--- config.mk ---
export PLATFORM = ihp-sg13g2
export DESIGN_NAME = minimips_multicycle_ctrl
export DESIGN_NICKNAME = d
export VERILOG_FILES = /design/src/rtl/minimips_pkg.sv /design/src/rtl/minimips_mem_waiter.sv /design/src/rtl/minimips_multicycle_ctrl.sv
export SDC_FILE = /design/constraint.sdc
export NUM_CORES = 1
export LEC_CHECK = 0
export BUFFER_PORTS_ARGS = -buffer_cell sg13g2_buf_2
export CORE_MARGIN = 25
export CORE_UTILIZATION = 61
export DETAILED_ROUTE_END_ITERATION = 6
export HOLD_SLACK_MARGIN = 0.05
export PLACE_DENSITY_LB_ADDON = 0.05
export SETUP_SLACK_MARGIN = 0.05
export SKIP_CTS_REPAIR_TIMING = 1
export SYNTH_ARGS = -nofsm -noshare
export SYNTH_HDL_FRONTEND = slang
export SYNTH_SLANG_ARGS = --single-unit
--- constraint.sdc ---
create_clock -name clk -period 3.2 [get_ports clk]
set_clock_uncertainty 0.1 [all_clocks]
set_input_delay 0.16 -clock clk [delete_from_list [all_inputs] [get_ports clk]]
set_output_delay 0.16 -clock clk [all_outputs]
set_load 0.005 [all_outputs]
--- src/rtl/minimips_pkg.sv ---
`default_nettype none
// ============================================================================
// Module  : minimips_pkg
// Brief   : Shared encodings for the MiniMIPS multi-cycle control path.
// Revision: 1.0 - initial release
// ============================================================================
package minimips_pkg;

  typedef enum logic [3:0] {
    S_FETCH  = 4'd0,
    S_DECODE = 4'd1,
    S_EXEC_R = 4'd2,
    S_WB_R   = 4'd3,
    S_EXEC_I = 4'd4,
    S_WB_I   = 4'd5,
    S_ADDR   = 4'd6,
    S_MEM_RD = 4'd7,
    S_MEM_WR = 4'd8,
    S_WB_MEM = 4'd9,
    S_BRANCH = 4'd10,
    S_JUMP   = 4'd11,
    S_HALT   = 4'd12
  } state_t;

  localparam logic [3:0] c_OP_RTYPE = 4'h0;
  localparam logic [3:0] c_OP_ADDI  = 4'h1;
  localparam logic [3:0] c_OP_ANDI  = 4'h2;
  localparam logic [3:0] c_OP_ORI   = 4'h3;
  localparam logic [3:0] c_OP_NORI  = 4'h4;
  localparam logic [3:0] c_OP_SLTI  = 4'h5;
  localparam logic [3:0] c_OP_LW    = 4'h6;
  localparam logic [3:0] c_OP_SW    = 4'h7;
  localparam logic [3:0] c_OP_BEQ   = 4'h8;
  localparam logic [3:0] c_OP_BNE   = 4'h9;
  localparam logic [3:0] c_OP_J     = 4'hA;
  localparam logic [3:0] c_OP_JAL   = 4'hB;
  localparam logic [3:0] c_OP_HALT  = 4'hF;

  localparam logic [2:0] c_ALU_ADD   = 3'b000;
  localparam logic [2:0] c_ALU_SUB   = 3'b001;
  localparam logic [2:0] c_ALU_AND   = 3'b010;
  localparam logic [2:0] c_ALU_OR    = 3'b011;
  localparam logic [2:0] c_ALU_NOR   = 3'b100;
  localparam logic [2:0] c_ALU_SLT   = 3'b101;
  localparam logic [2:0] c_ALU_FUNCT = 3'b110;

  localparam logic [1:0] c_PC_SEQ    = 2'b00;
  localparam logic [1:0] c_PC_BRANCH = 2'b01;
  localparam logic [1:0] c_PC_JUMP   = 2'b10;

  localparam logic [1:0] c_DST_RT = 2'b00;
  localparam logic [1:0] c_DST_RD = 2'b01;
  localparam logic [1:0] c_DST_RA = 2'b10;

  localparam logic [1:0] c_M2R_ALU = 2'b00;
  localparam logic [1:0] c_M2R_MEM = 2'b01;
  localparam logic [1:0] c_M2R_PC  = 2'b10;

  function automatic logic [2:0] imm_alu_op(input logic [3:0] op);
    case (op)
      c_OP_ANDI: return c_ALU_AND;
      c_OP_ORI:  return c_ALU_OR;
      c_OP_NORI: return c_ALU_NOR;
      c_OP_SLTI: return c_ALU_SLT;
      default:   return c_ALU_ADD;
    endcase
  endfunction

  function automatic logic is_reserved(input logic [3:0] op);
    return (op == 4'hC) || (op == 4'hD) || (op == 4'hE);
  endfunction

endpackage
`default_nettype wire

--- src/rtl/minimips_mem_waiter.sv ---
`default_nettype none
// ============================================================================
// Module  : minimips_mem_waiter
// Brief   : Data-memory wait counter with ready/timeout resolution.
// Revision: 1.0 - initial release
// ============================================================================
module minimips_mem_waiter #(
  parameter int MAX_WAIT = 15
) (
  input  logic clk,
  input  logic rst,
  input  logic i_clear,
  input  logic i_active,
  input  logic i_mem_ready,
  output logic o_done,
  output logic o_timeout
);

  localparam logic [7:0] c_MAX_WAIT = 8'(MAX_WAIT);

  logic [7:0] r_cnt;

  // Once MAX_WAIT idle cycles have elapsed the access is abandoned, even if
  // ready shows up in that same cycle.
  assign o_timeout = i_active && (r_cnt == c_MAX_WAIT);
  assign o_done    = i_active && i_mem_ready && !o_timeout;

  always_ff @(posedge clk) begin
    if (rst || i_clear) begin
      r_cnt <= '0;
    end else if (i_active && !i_mem_ready && !o_timeout) begin
      r_cnt <= r_cnt + 8'd1;
    end
  end

endmodule
`default_nettype wire

--- src/rtl/minimips_multicycle_ctrl.sv ---
`default_nettype none
// ============================================================================
// Module  : minimips_multicycle_ctrl
// Brief   : Multi-cycle control FSM driving the MiniMIPS datapath.
// Revision: 1.0 - initial release
// ============================================================================
module minimips_multicycle_ctrl
  import minimips_pkg::*;
#(
  parameter int MAX_WAIT = 15,
  parameter int CNT_W    = 32
) (
  input  logic             clk,
  input  logic             reset,
  input  logic [3:0]       opcode,
  input  logic [2:0]       funct,
  input  logic             zero,
  input  logic             mem_ready,
  output logic             pc_write,
  output logic [1:0]       pc_src,
  output logic             ir_write,
  output logic             reg_write,
  output logic [1:0]       reg_dst,
  output logic [1:0]       mem_to_reg,
  output logic             alu_src_b,
  output logic             imm_zext,
  output logic [2:0]       alu_op,
  output logic             mem_read,
  output logic             mem_write,
  output logic             halted,
  output logic             bus_error,
  output logic             illegal,
  output logic [CNT_W-1:0] retired_count,
  output logic [3:0]       state_out
);

  state_t           r_state;
  state_t           w_next;
  logic             r_bus_error;
  logic [CNT_W-1:0] r_retired;
  logic             w_mem_active;
  logic             w_mem_done;
  logic             w_mem_timeout;
  logic             w_retire;
  logic             w_reserved;
  logic             w_take;
  logic             w_funct_unused;

  // The datapath decodes funct itself under the passthrough ALU op.
  assign w_funct_unused = ^funct;

  assign w_reserved   = is_reserved(opcode);
  assign w_mem_active = (r_state == S_MEM_RD) || (r_state == S_MEM_WR);
  assign w_take       = ((opcode == c_OP_BEQ) && zero) || ((opcode == c_OP_BNE) && !zero);

  minimips_mem_waiter #(
    .MAX_WAIT (MAX_WAIT)
  ) u_waiter (
    .clk         (clk),
    .rst         (reset),
    .i_clear     (r_state == S_ADDR),
    .i_active    (w_mem_active),
    .i_mem_ready (mem_ready),
    .o_done      (w_mem_done),
    .o_timeout   (w_mem_timeout)
  );

  always_ff @(posedge clk) begin
    if (reset) begin
      r_state     <= S_FETCH;
      r_bus_error <= 1'b0;
      r_retired   <= '0;
    end else begin
      r_state <= w_next;
      if (w_mem_timeout) r_bus_error <= 1'b1;
      if (w_retire)      r_retired   <= r_retired + CNT_W'(1);
    end
  end

  always_comb begin
    w_next = r_state;
    case (r_state)
      S_FETCH:  w_next = S_DECODE;
      S_DECODE: begin
        case (opcode)
          c_OP_RTYPE:                                        w_next = S_EXEC_R;
          c_OP_ADDI, c_OP_ANDI, c_OP_ORI, c_OP_NORI, c_OP_SLTI: w_next = S_EXEC_I;
          c_OP_LW, c_OP_SW:                                  w_next = S_ADDR;
          c_OP_BEQ, c_OP_BNE:                                w_next = S_BRANCH;
          c_OP_J, c_OP_JAL:                                  w_next = S_JUMP;
          c_OP_HALT:                                         w_next = S_HALT;
          default:                                           w_next = S_FETCH;
        endcase
      end
      S_EXEC_R: w_next = S_WB_R;
      S_WB_R:   w_next = S_FETCH;
      S_EXEC_I: w_next = S_WB_I;
      S_WB_I:   w_next = S_FETCH;
      S_ADDR:   w_next = (opcode == c_OP_SW) ? S_MEM_WR : S_MEM_RD;
      S_MEM_RD: begin
        if (w_mem_timeout)   w_next = S_HALT;
        else if (w_mem_done) w_next = S_WB_MEM;
      end
      S_MEM_WR: begin
        if (w_mem_timeout)   w_next = S_HALT;
        else if (w_mem_done) w_next = S_FETCH;
      end
      S_WB_MEM: w_next = S_FETCH;
      S_BRANCH: w_next = S_FETCH;
      S_JUMP:   w_next = S_FETCH;
      S_HALT:   w_next = S_HALT;
      default:  w_next = S_HALT;
    endcase
  end

  // Retirement is flagged on each instruction's last cycle, so the count
  // becomes visible in the following FETCH.
  always_comb begin
    w_retire = 1'b0;
    case (r_state)
      S_WB_R, S_WB_I, S_WB_MEM, S_BRANCH, S_JUMP: w_retire = 1'b1;
      S_MEM_WR: w_retire = w_mem_done;
      S_DECODE: w_retire = w_reserved;
      default:  w_retire = 1'b0;
    endcase
  end

  always_comb begin
    pc_write   = 1'b0;
    pc_src     = c_PC_SEQ;
    ir_write   = 1'b0;
    reg_write  = 1'b0;
    reg_dst    = c_DST_RT;
    mem_to_reg = c_M2R_ALU;
    alu_src_b  = 1'b0;
    imm_zext   = 1'b0;
    alu_op     = c_ALU_ADD;
    mem_read   = 1'b0;
    mem_write  = 1'b0;
    illegal    = 1'b0;
    case (r_state)
      S_FETCH: begin
        ir_write = 1'b1;
        pc_write = 1'b1;
      end
      S_DECODE: illegal = w_reserved;
      S_EXEC_R, S_WB_R: begin
        alu_op    = c_ALU_FUNCT;
        reg_write = (r_state == S_WB_R);
        reg_dst   = c_DST_RD;
      end
      S_EXEC_I, S_WB_I: begin
        alu_src_b = 1'b1;
        alu_op    = imm_alu_op(opcode);
        imm_zext  = (opcode == c_OP_ANDI) || (opcode == c_OP_ORI) || (opcode == c_OP_NORI);
        reg_write = (r_state == S_WB_I);
      end
      S_ADDR, S_MEM_RD, S_MEM_WR: begin
        alu_src_b = 1'b1;
        mem_read  = (r_state == S_MEM_RD) && !w_mem_timeout;
        mem_write = (r_state == S_MEM_WR) && !w_mem_timeout;
      end
      S_WB_MEM: begin
        reg_write  = 1'b1;
        mem_to_reg = c_M2R_MEM;
      end
      S_BRANCH: begin
        alu_op   = c_ALU_SUB;
        pc_write = w_take;
        pc_src   = w_take ? c_PC_BRANCH : c_PC_SEQ;
      end
      S_JUMP: begin
        pc_write = 1'b1;
        pc_src   = c_PC_JUMP;
        if (opcode == c_OP_JAL) begin
          reg_write  = 1'b1;
          reg_dst    = c_DST_RA;
          mem_to_reg = c_M2R_PC;
        end
      end
      default: ;
    endcase
  end

  assign halted        = (r_state == S_HALT);
  assign bus_error     = r_bus_error;
  assign retired_count = r_retired;
  assign state_out     = r_state;

endmodule
`default_nettype wire

==> out/results.md, run 1 <==
| Item | Value | Unit |
|---|---|---|
| Count of placed standard cells in the final layout, fillers left out | 496 | - |
| Critical path required time | 3200 | ps |
| Metal3 wirelength from detailed routing | 4920 | um |
| Worst flop-to-flop path endpoint | retired_count[16] | - |
| Maximum clock insertion buffer count | 2 | - |
| Antenna violation net count after detailed routing | 0 | - |
| Cells after synthesis | 378 | - |
| Max IR drop VDD | 0.00231 | V |
| Worst hold slack | 129 | ps |
| I/O pin count | 66 | - |
| Overall power after layout | 1.22 | mW |
| Max transition margin | 78.5 | % |
| Standby leakage power | 158 | nW |
| HPWL reported at the end of detailed placement | 8500 | um |
| Clock transition at path regs | 40 | ps |
| Vias in the first global route | 2922 | - |
| Post-synthesis sequential element count | 45 | - |
| Seq/Total Area, Yosys | 39.5 | % |
| Metal4 WL post-DR | 192 | um |
| H-tree levels | 3 | - |
| Hold path endpoint | u_waiter.r_cnt[1] | - |
| Total global-route track usage | 6.88 | % |
| Chain of cells forming the critical path | nand4_1, nor3_2, nand4_1, buf_1, buf_1, nor4_1, mux2_1 | - |
| Average wire per standard cell | 21.2 | um |
| Number of input and output port buffers inserted | 62 | - |
| Number of max-fanout violations in the final report | 0 | - |
| Depth of the worst hold-timing path | 4 | - |
| Floorplan die height | 146 | um |
| Horiz. Die Dim | 146 | um |
| Root buffer selected by CTS | sg13g2_buf_4 | - |
| Actual slew at the worst max-slew pin | 540 | ps |
| Hold wc startpoint | mem_ready | - |
| Power density normalized to cell area | 189 | nW/um^2 |
| Number of remaining DRC errors | 0 | - |
| Syn. warnings | 1 | - |
| Biggest cell delay along the critical path | 310 | ps |
| Number of CTS-inserted buffers | 9 | - |
| Layout overhead on the synthesized area | 15.9 | % |
| Antenna violations before repair | 0 | - |
| Total via count after detailed routing | 2853 | - |
| Total wire length | 10500 | um |
| Average via count per standard cell | 5.75 | - |
| Share of cells above drive strength 1 | 16.5 | % |
| Post-route setup TNS | 0 | ps |
| Crit path arrival time | 1830 | ps |
| Post-Synthesis Cell Area | 5580 | um^2 |
| Netlist cell types | 31 | - |
| Status | finished clean | - |
| Register-to-Register Path Depth | 7 | - |
| Global-route wire length before repair | 17200 | um |
| Portion of the clock cycle consumed by the worst path in the final layout | 57.1 | % |
| Total gr overflow | 0 | - |
| Syn avg cell area | 14.8 | um^2 |
| Inst Count DP | 484 | - |
| Highest routing layer actually used | Metal4 | - |
| Global placer's final weighted congestion | 0.535 | - |
| Unrepaired setup endpoints after global routing | no | - |
| Path type of the worst min-delay path | input pin to flip-flop | - |
| Number of failing setup endpoints in the final timing report | 0 | - |
| Maximum number of pins on one net before global-route repair | 9 | - |
| Initial Utilization | 64.7 | % |
| Well-tap cell count | 0 | - |
| Endpoint type of the worst setup path | flip-flop | - |
| Highest net fanout along the worst path | 6 | - |
| Count of pins over their slew limit | 0 | - |
| Clock sink total | 45 | - |
| Slack of the worst reg-to-reg path | 1370 | ps |
| Diodes inserted | 0 | - |
| Total of max-cap violations | 0 | - |
| Worst setup path category | flip-flop to flip-flop | - |
| Startpoint Class | flip-flop | - |
| Core Footprint | 8620 | um^2 |
| CTS tree | done | - |
| Final Hold Vio Count | 0 | - |
| Worst r2r src | retired_count[0] | - |
| Standard-cell row count | 24 | - |
| DR iter-0 viols | 200 | - |
| Clock insertion delay at the later pin of the skew report | 220 | ps |
| Sum of routed wire segments on Metal2 | 5420 | um |
| Layout net count | 506 | - |
| Maximum clock frequency | 547 | MHz |
| Pre-Repair DR Iteration Count | 4 | - |
| Critical-path top delay cell | sg13g2_nand4_1 | - |
| Final min period | 1830 | ps |
| Area of the die | 21200 | um^2 |
[worst max path at each step]
stage                                start           endpoint  slack, ps  depth (start not counted)
after global routing      retired_count[0]  retired_count[19]       1160                          7
after CTS                 retired_count[0]  retired_count[16]       1370                          7
final                     retired_count[0]  retired_count[16]       1370                          7
after detailed placement  retired_count[0]  retired_count[19]       1390                          7
after floorplan           retired_count[0]  retired_count[29]       1840                          7
after global placement    retired_count[7]  retired_count[27]       1430                          5
[final cells by class]
cell class	instances	area [um^2]
flip-flops and latches	45	2200
multi-input cells	279	2890
clock inverters	3	16.3
inverters	27	147
tie cells	45	327
fillers	428	2150
repair buffers	88	751
clock buffers	9	131
[synth_stat cells, drive strengths merged]
library cell / number / share of area [%]
nand3b: 3 / 0.68
nand2: 21 / 2.7
o21ai: 13 / 2.1
a221oi: 3 / 0.78
and3: 1 / 0.23
and2: 8 / 1.3
nand4: 8 / 1.6
a21oi: 23 / 3.7
nand3: 21 / 3.4
a21o: 11 / 2.5
mux2: 23 / 7.5
or3: 3 / 0.72
or4: 1 / 0.26
nor2: 58 / 7.5
buf: 26 / 5.9
inv: 27 / 2.6
xnor2: 8 / 2.1
nor2b: 21 / 3.4
nand2b: 8 / 1.3
dfrbpq: 45 / 40
and4: 5 / 1.3
tiehi: 1 / 0.13
nor4: 15 / 3.9
nor3: 23 / 4.4
a22oi: 2 / 0.39
[logic make-up (layout without fill, tap and decap cells)]
| kind of cell | after synthesis | count (layout) | share of synthesized area, % |
|---|---|---|---|
| flip-flops | 45 | 45 | 39.5 |
| buffers and inverters | 53 | 127 | 8.52 |
| XOR/XNOR | 8 | 8 | 2.08 |
| AO/OA/AOI/OAI | 52 | 52 | 9.53 |
| AND/OR/NAND/NOR | 196 | 196 | 32.7 |
| multiplexers | 23 | 23 | 7.48 |
| other | 1 | 45 | 0.130 |
[worst max-delay path, delay by kind of cell, from the launching register on]
kind                   cells  cell delay [ps]
flip-flops                 1              240
multiplexers               1              200
buffers and inverters      2              330
AND/OR/NAND/NOR            4              830
[registers in the layout, summed over array words and instances, names as in the netlist]
| register | cells |
|---|---|
| retired_count | 32 |
| state_out | 4 |
| u_waiter.r_cnt | 8 |
| bus_error | 1 |
[power breakdown]
part           switching [mW]  total [mW]  internal (mW)
clock network           0.125       0.231          0.106
logic                   0.122       0.200         0.0780
registers              0.0154       0.793          0.777
total                   0.262        1.22          0.961
[layout by cell type (no fill, tap or decap)]
cell and n:
sg13g2_tiehi 45, sg13g2_or3_2 1, sg13g2_buf_4 9, sg13g2_a21o_1 11, sg13g2_nand2b_1 8, sg13g2_dfrbpq_1 45, sg13g2_nand3_1 21, sg13g2_buf_1 26
sg13g2_a221oi_1 3, sg13g2_nand4_1 8, sg13g2_nand2_1 21, sg13g2_nor3_2 5, sg13g2_nor2b_1 21, sg13g2_buf_2 62, sg13g2_xnor2_1 8, sg13g2_nor3_1 18
sg13g2_nor4_1 10, sg13g2_o21ai_1 13, sg13g2_a22oi_1 2, sg13g2_or4_1 1, sg13g2_nor2_1 58, sg13g2_a21oi_1 23, sg13g2_and4_1 5, sg13g2_and3_1 1
sg13g2_and2_1 8, sg13g2_nor4_2 5, sg13g2_inv_1 30, sg13g2_mux2_1 23, sg13g2_or3_1 2, sg13g2_nand3b_1 3
[metal layers]
layer / vias to the layer above / global-route usage [%]
Metal1: 1516 / -
Metal2: 1301 / 16.9
Metal3: 36 / 11.2
Metal4: 0 / 0.0853
Metal5: - / 0
[through the flow]
stage	util [%]	setup WS (ps)	area (um^2)
4_1_cts	75.0	1370	6470
3_5_place_dp	73.3	1390	6320
2_1_floorplan	-	1840	5900
6_report	75.0	1370	6470
3_3_place_gp	73.3	1430	6320
5_1_grt	75.0	1160	6470
Note: power is estimated with default switching activity, not from simulation.
==> inputs of run 2 (changes only) <==
Settings changed: CORE_UTILIZATION 61 to 51.
Clock period 3.2 ns to 1.6 ns, I/O delays scaled along.
==> run 2 against run 1 <==
Net effect: worst hold slack improved by 5.1 ps; routed wire length grew 4.6%; final cell count increased by 4.8%; cell area is 4.8% higher; fmax grew 25%; die area rose by 13%; core utilization fell by 11 points; sequential cell count did not move; non-clock buffer count rose by 24; critical path type unchanged.
==> out/results.md, run 2 (same netlist as run 1, synthesis figures left out) <==
| Item | Value | Unit |
|---|---|---|
| Total via count after detailed routing | 2823 | - |
| Number of fill cells in the layout | 591 | - |
| Core Footprint | 10600 | um^2 |
| Most numerous cell on the critical path | sg13g2_nand4_1 | - |
| Unrepaired setup endpoints after global routing | yes | - |
| Pre-Repair DR Iteration Count | 4 | - |
| Antenna violations before repair | 0 | - |
| DR iter-0 viols | 177 | - |
| Worst setup path category | flip-flop to flip-flop | - |
| Layout net count | 530 | - |
| Average via count per standard cell | 5.43 | - |
| Number of remaining DRC errors | 0 | - |
| Total wire length | 11000 | um |
| Initial Utilization | 52.7 | % |
| Path type of the worst min-delay path | input pin to flip-flop | - |
| Total gr overflow | 0 | - |
| Standby leakage power | 258 | nW |
| Number of failing setup endpoints in the final timing report | 0 | - |
| Number of max-fanout violations in the final report | 0 | - |
| Worst hold slack | 134 | ps |
| Antenna violation net count after detailed routing | 0 | - |
| Max FFs per register | 32 | - |
| Chain of cells forming the critical path | nand4_1, nor3_2, nand4_1, buf_4, buf_1, nor3_1, mux2_1 | - |
| I/O pin count | 66 | - |
| Critical path required time | 1610 | ps |
| Commonest non-fill, non-tap cell in the layout | sg13g2_buf_2 | - |
| Max IR drop VDD | 0.00506 | V |
| Post-route setup TNS | 0 | ps |
| Average wire per standard cell | 21.2 | um |
| Actual slew at the worst max-slew pin | 375 | ps |
| Root buffer selected by CTS | sg13g2_buf_4 | - |
| Startpoint Class | flip-flop | - |
| Maximum number of pins on one net before global-route repair | 9 | - |
| Well-tap cell count | 0 | - |
| Cell family with most CP delay | simple AND/OR/NAND/NOR gates | - |
| Final Hold Vio Count | 0 | - |
| Horiz. Die Dim | 155 | um |
| Highest net fanout along the worst path | 6 | - |
| Most frequent cells in the layout | 69 x sg13g2_buf_2, 58 x sg13g2_nor2_1, 45 x sg13g2_tiehi | - |
| Total global-route track usage | 6.32 | % |
| Clock insertion delay at the later pin of the skew report | 230 | ps |
| Global-route wire length before repair | 17600 | um |
| HPWL reported at the end of detailed placement | 8730 | um |
| Vias in the first global route | 2948 | - |
| Maximum clock frequency | 682 | MHz |
| Critical-path top delay cell | sg13g2_dfrbpq_2 | - |
| Area of the die | 23900 | um^2 |
| Endpoint type of the worst setup path | flip-flop | - |
| Clock sink total | 45 | - |
| Layout overhead on the synthesized area | 21.5 | % |
| Biggest cell delay along the critical path | 200 | ps |
| Maximum clock insertion buffer count | 2 | - |
| Crit path arrival time | 1480 | ps |
| Diodes inserted | 0 | - |
| Total of max-cap violations | 0 | - |
| Number of CTS-inserted buffers | 9 | - |
| Global placer's final weighted congestion | 0.532 | - |
| H-tree levels | 3 | - |
| Share of cells above drive strength 1 | 20.2 | % |
| Portion of the clock cycle consumed by the worst path in the final layout | 91.6 | % |
| Final min period | 1470 | ps |
| Clock transition at path regs | 50 | ps |
| Max transition margin | 85.0 | % |
| Power density normalized to cell area | 367 | nW/um^2 |
| Standard-cell row count | 27 | - |
| WP buf/inv | 2 | - |
| Status | finished clean | - |
| CTS tree | done | - |
| Number of input and output port buffers inserted | 62 | - |
| Floorplan die height | 155 | um |
| Count of pins over their slew limit | 0 | - |
run 2: cell types whose count changed in the layout (fill, tap and decap cells not counted), sizes merged:
| cell | before | now |
|---|---|---|
| buf | 97 | 119 |
| dlygate4sd3 | 0 | 2 |
run 2: final timing paths:
kind              slack [ps]                 to  cells after the start        startpoint
setup / recovery         130  retired_count[31]                      7  retired_count[3]
hold / removal           130       state_out[3]                      4         opcode[2]
setup reg to reg         130  retired_count[31]                      7  retired_count[3]
hold reg to reg          190          bus_error                      2         bus_error
run 2: per-layer routing:
| metal | wire [um] | share of wire, % | track usage, % | vias up |
|---|---|---|---|---|
| Metal1 | - | - | - | 1564 |
| Metal2 | 6040 | 55 | 15.9 | 1225 |
| Metal3 | 4840 | 44 | 9.98 | 34 |
| Metal4 | 139 | 1.3 | 0.0766 | 0 |
| Metal5 | 0 | 0 | 0 | - |
run 2: worst reg2reg max path: stages, from the launching register on:
cell	delay, ps
sg13g2_dfrbpq_2	200
sg13g2_nand4_1	180
sg13g2_nor3_2	150
sg13g2_nand4_1	120
sg13g2_buf_4	120
sg13g2_buf_1	140
sg13g2_nor3_1	150
sg13g2_mux2_1	190
run 2: final cells by class:
cell class / count / area [um^2] / share of cell area, %
Tie cell: 45 / 327 / 4.82
Clock inverter: 3 / 16.3 / 0.241
Timing Repair Buffer: 112 / 994 / 14.7
Sequential cell: 45 / 2210 / 32.6
Clock buffer: 9 / 131 / 1.93
Inverter: 27 / 147 / 2.17
Multi-Input combinational cell: 279 / 2950 / 43.6
run 2: where the power goes:
group	switching [mW]	total (mW)	internal, mW
Clock	0.253	0.466	0.212
Combinational	0.262	0.444	0.182
Sequential	0.0202	1.58	1.56
Total	0.536	2.49	1.95
run 2: per-stage QoR:
step	power (mW)	std cells	util (%)	instance area, um^2	setup slack (ps)
after CTS	2.48	512	62.5	6610	71.1
after floorplan	1.88	422	-	5900	241
after detailed placement	2.02	500	61.1	6470	80.5
after global routing	2.61	520	64.1	6780	45.9
final	2.49	520	64.1	6780	134
after global placement	2.01	500	61.1	6470	111
==> inputs of run 3 (changes only) <==
Settings changed: CORE_UTILIZATION 51 to 61, MAX_ROUTING_LAYER set to Metal4, TNS_END_PERCENT set to 100.
Clock period 1.6 ns to 1.75 ns, I/O delays scaled along.
==> run 3 against run 2 <==
Net effect: cell area down 2.5%; first-iteration DRC count rose by 23%; fmax fell by 8.7%; core utilization increased by 13 points; final cell count shrank 2.1%; die area is 11% lower; total power shrank 9.2%; via count up 1.3%; routed wire length decreased by 1.0%; clock power down 8.8%; combinational power decreased by 13%; highest routed layer unchanged.
==> out/results.md, run 3 (same netlist as run 1, synthesis figures left out) <==
| Item | Value | Unit |
|---|---|---|
| Total of max-cap violations | 0 | - |
| Area after DPL | 6410 | um^2 |
| Final min period | 1610 | ps |
| Global-route wire length before repair | 17400 | um |
| Critical path required time | 1760 | ps |
| Clock transition at path regs | 50 | ps |
| Average wire per standard cell | 21.4 | um |
| Startpoint Class | flip-flop | - |
| Biggest cell delay along the critical path | 240 | ps |
| Sum of routed wire segments on Metal2 | 5760 | um |
| Standard-cell row count | 24 | - |
| Critical-path top delay cell | sg13g2_dfrbpq_1 | - |
| Highest net fanout along the worst path | 7 | - |
| Clock insertion delay at the later pin of the skew report | 230 | ps |
| HPWL reported at the end of detailed placement | 8710 | um |
| Area of the die | 21200 | um^2 |
| Maximum clock insertion buffer count | 2 | - |
| Post-route setup TNS | 0 | ps |
| Status | finished clean | - |
| Vias in the first global route | 2892 | - |
| Inst Count DP | 493 | - |
| Antenna violations before repair | 0 | - |
| Number of stages on the worst setup path | 7 | - |
| Portion of the clock cycle consumed by the worst path in the final layout | 91.8 | % |
| DR iter-0 viols | 217 | - |
| Most frequent cells in the layout | 63 x sg13g2_buf_2, 58 x sg13g2_nor2_1, 45 x sg13g2_dfrbpq_1, 45 x sg13g2_tiehi, 35 x sg13g2_buf_1 | - |
| Root buffer selected by CTS | sg13g2_buf_4 | - |
| Metal3 wirelength from detailed routing | 4750 | um |
| Antenna violation net count after detailed routing | 0 | - |
| Unrepaired setup endpoints after global routing | yes | - |
| Final std cell area, no fill | 6610 | um^2 |
| WP buf/inv | 2 | - |
| Metal4 WL post-DR | 388 | um |
| Diodes inserted | 0 | - |
| Total wire length | 10900 | um |
| Final Hold Vio Count | 0 | - |
| Max IR drop VDD | 0.00373 | V |
| Horiz. Die Dim | 146 | um |
| Core Footprint | 8620 | um^2 |
| Clock sink total | 45 | - |
| Total global-route track usage | 9.68 | % |
| CTS tree | done | - |
| I/O pin count | 66 | - |
| Count of placed standard cells in the final layout, fillers left out | 509 | - |
| Total via count after detailed routing | 2859 | - |
| Commonest non-fill, non-tap cell in the layout | sg13g2_buf_2 | - |
| Maximum number of pins on one net before global-route repair | 9 | - |
| Floorplan die height | 146 | um |
| Hold wc startpoint | mem_ready | - |
| H-tree levels | 3 | - |
| Power density normalized to cell area | 342 | nW/um^2 |
| Worst flop-to-flop path endpoint | retired_count[16] | - |
| Max FFs per register | 32 | - |
| Crit path arrival time | 1620 | ps |
| Hold path endpoint | u_waiter.r_cnt[1] | - |
| Total gr overflow | 0 | - |
| Initial Utilization | 64.7 | % |
| Chain of cells forming the critical path | nand4_1, nor3_2, nand4_1, buf_1, buf_1, nor4_1, mux2_1 | - |
| Maximum clock frequency | 623 | MHz |
| Worst r2r src | retired_count[0] | - |
| Number of CTS-inserted buffers | 9 | - |
| Actual slew at the worst max-slew pin | 399 | ps |
| Number of failing setup endpoints in the final timing report | 0 | - |
| Depth of the worst hold-timing path | 4 | - |
| Overall power after layout | 2.26 | mW |
| Average via count per standard cell | 5.62 | - |
| Number of remaining DRC errors | 0 | - |
| Number of max-fanout violations in the final report | 0 | - |
| Layout overhead on the synthesized area | 18.4 | % |
| Global placer's final weighted congestion | 0.674 | - |
| Number of input and output port buffers inserted | 62 | - |
| Standby leakage power | 152 | nW |
| Path type of the worst min-delay path | input pin to flip-flop | - |
| Layout net count | 519 | - |
| Worst setup path category | flip-flop to flip-flop | - |
| Register-to-Register Path Depth | 7 | - |
| Well-tap cell count | 0 | - |
| Slack of the worst reg-to-reg path | 140 | ps |
| Cell family with most CP delay | simple AND/OR/NAND/NOR gates | - |
| Endpoint type of the worst setup path | flip-flop | - |
| Count of pins over their slew limit | 0 | - |
| Share of cells above drive strength 1 | 16.9 | % |
| Pre-Repair DR Iteration Count | 4 | - |
| Max transition margin | 84.1 | % |
## run 3: area by class of cell
type | count | area, um^2
Multi-Input combinational cell | 279 | 2900
Tie cell | 45 | 327
Inverter | 27 | 147
Sequential cell | 45 | 2200
Timing Repair Buffer | 101 | 880
Clock inverter | 3 | 16.3
Clock buffer | 9 | 131
Fill cell | 412 | 2010
## run 3: worst reg2reg max path, stage by stage (launching register included)
cell and delay, ps:
sg13g2_dfrbpq_1 240, sg13g2_nand4_1 180, sg13g2_nor3_2 130, sg13g2_nand4_1 120, sg13g2_buf_1 150, sg13g2_buf_1 140, sg13g2_nor4_1 220, sg13g2_mux2_1 200
## run 3: worst max path at each step
stage | slack [ps] | endpoint | from
global placement | 220 | retired_count[16] | retired_count[0]
global route | 20 | retired_count[16] | retired_count[0]
CTS | 130 | retired_count[24] | retired_count[7]
finish | 140 | retired_count[16] | retired_count[0]
detailed placement | 140 | retired_count[24] | retired_count[0]
floorplan | 390 | retired_count[29] | retired_count[0]
## run 3: report_power, final
part	switching, mW	total (mW)	internal (mW)
combinational	0.229	0.388	0.159
sequential	0.0229	1.44	1.42
clock	0.230	0.425	0.194
## run 3: layer usage
layer | vias up | share of wire (%) | GRT usage (%)
Metal4 | 0 | 3.6 | 0.213
Metal2 | 1243 | 53 | 17.6
Metal5 | - | 0 | -
Metal1 | 1546 | - | -
Metal3 | 70 | 44 | 10.9
## run 3: through the flow
step                      worst slack, ps  hold WS, ps  utilization (%)
after floorplan                       391          142                -
after global placement                221          130             74.3
after detailed placement              143          135             74.3
after CTS                             133         -111             76.0
after global routing                 20.7         55.4             76.6
final                                 144         51.2             76.6
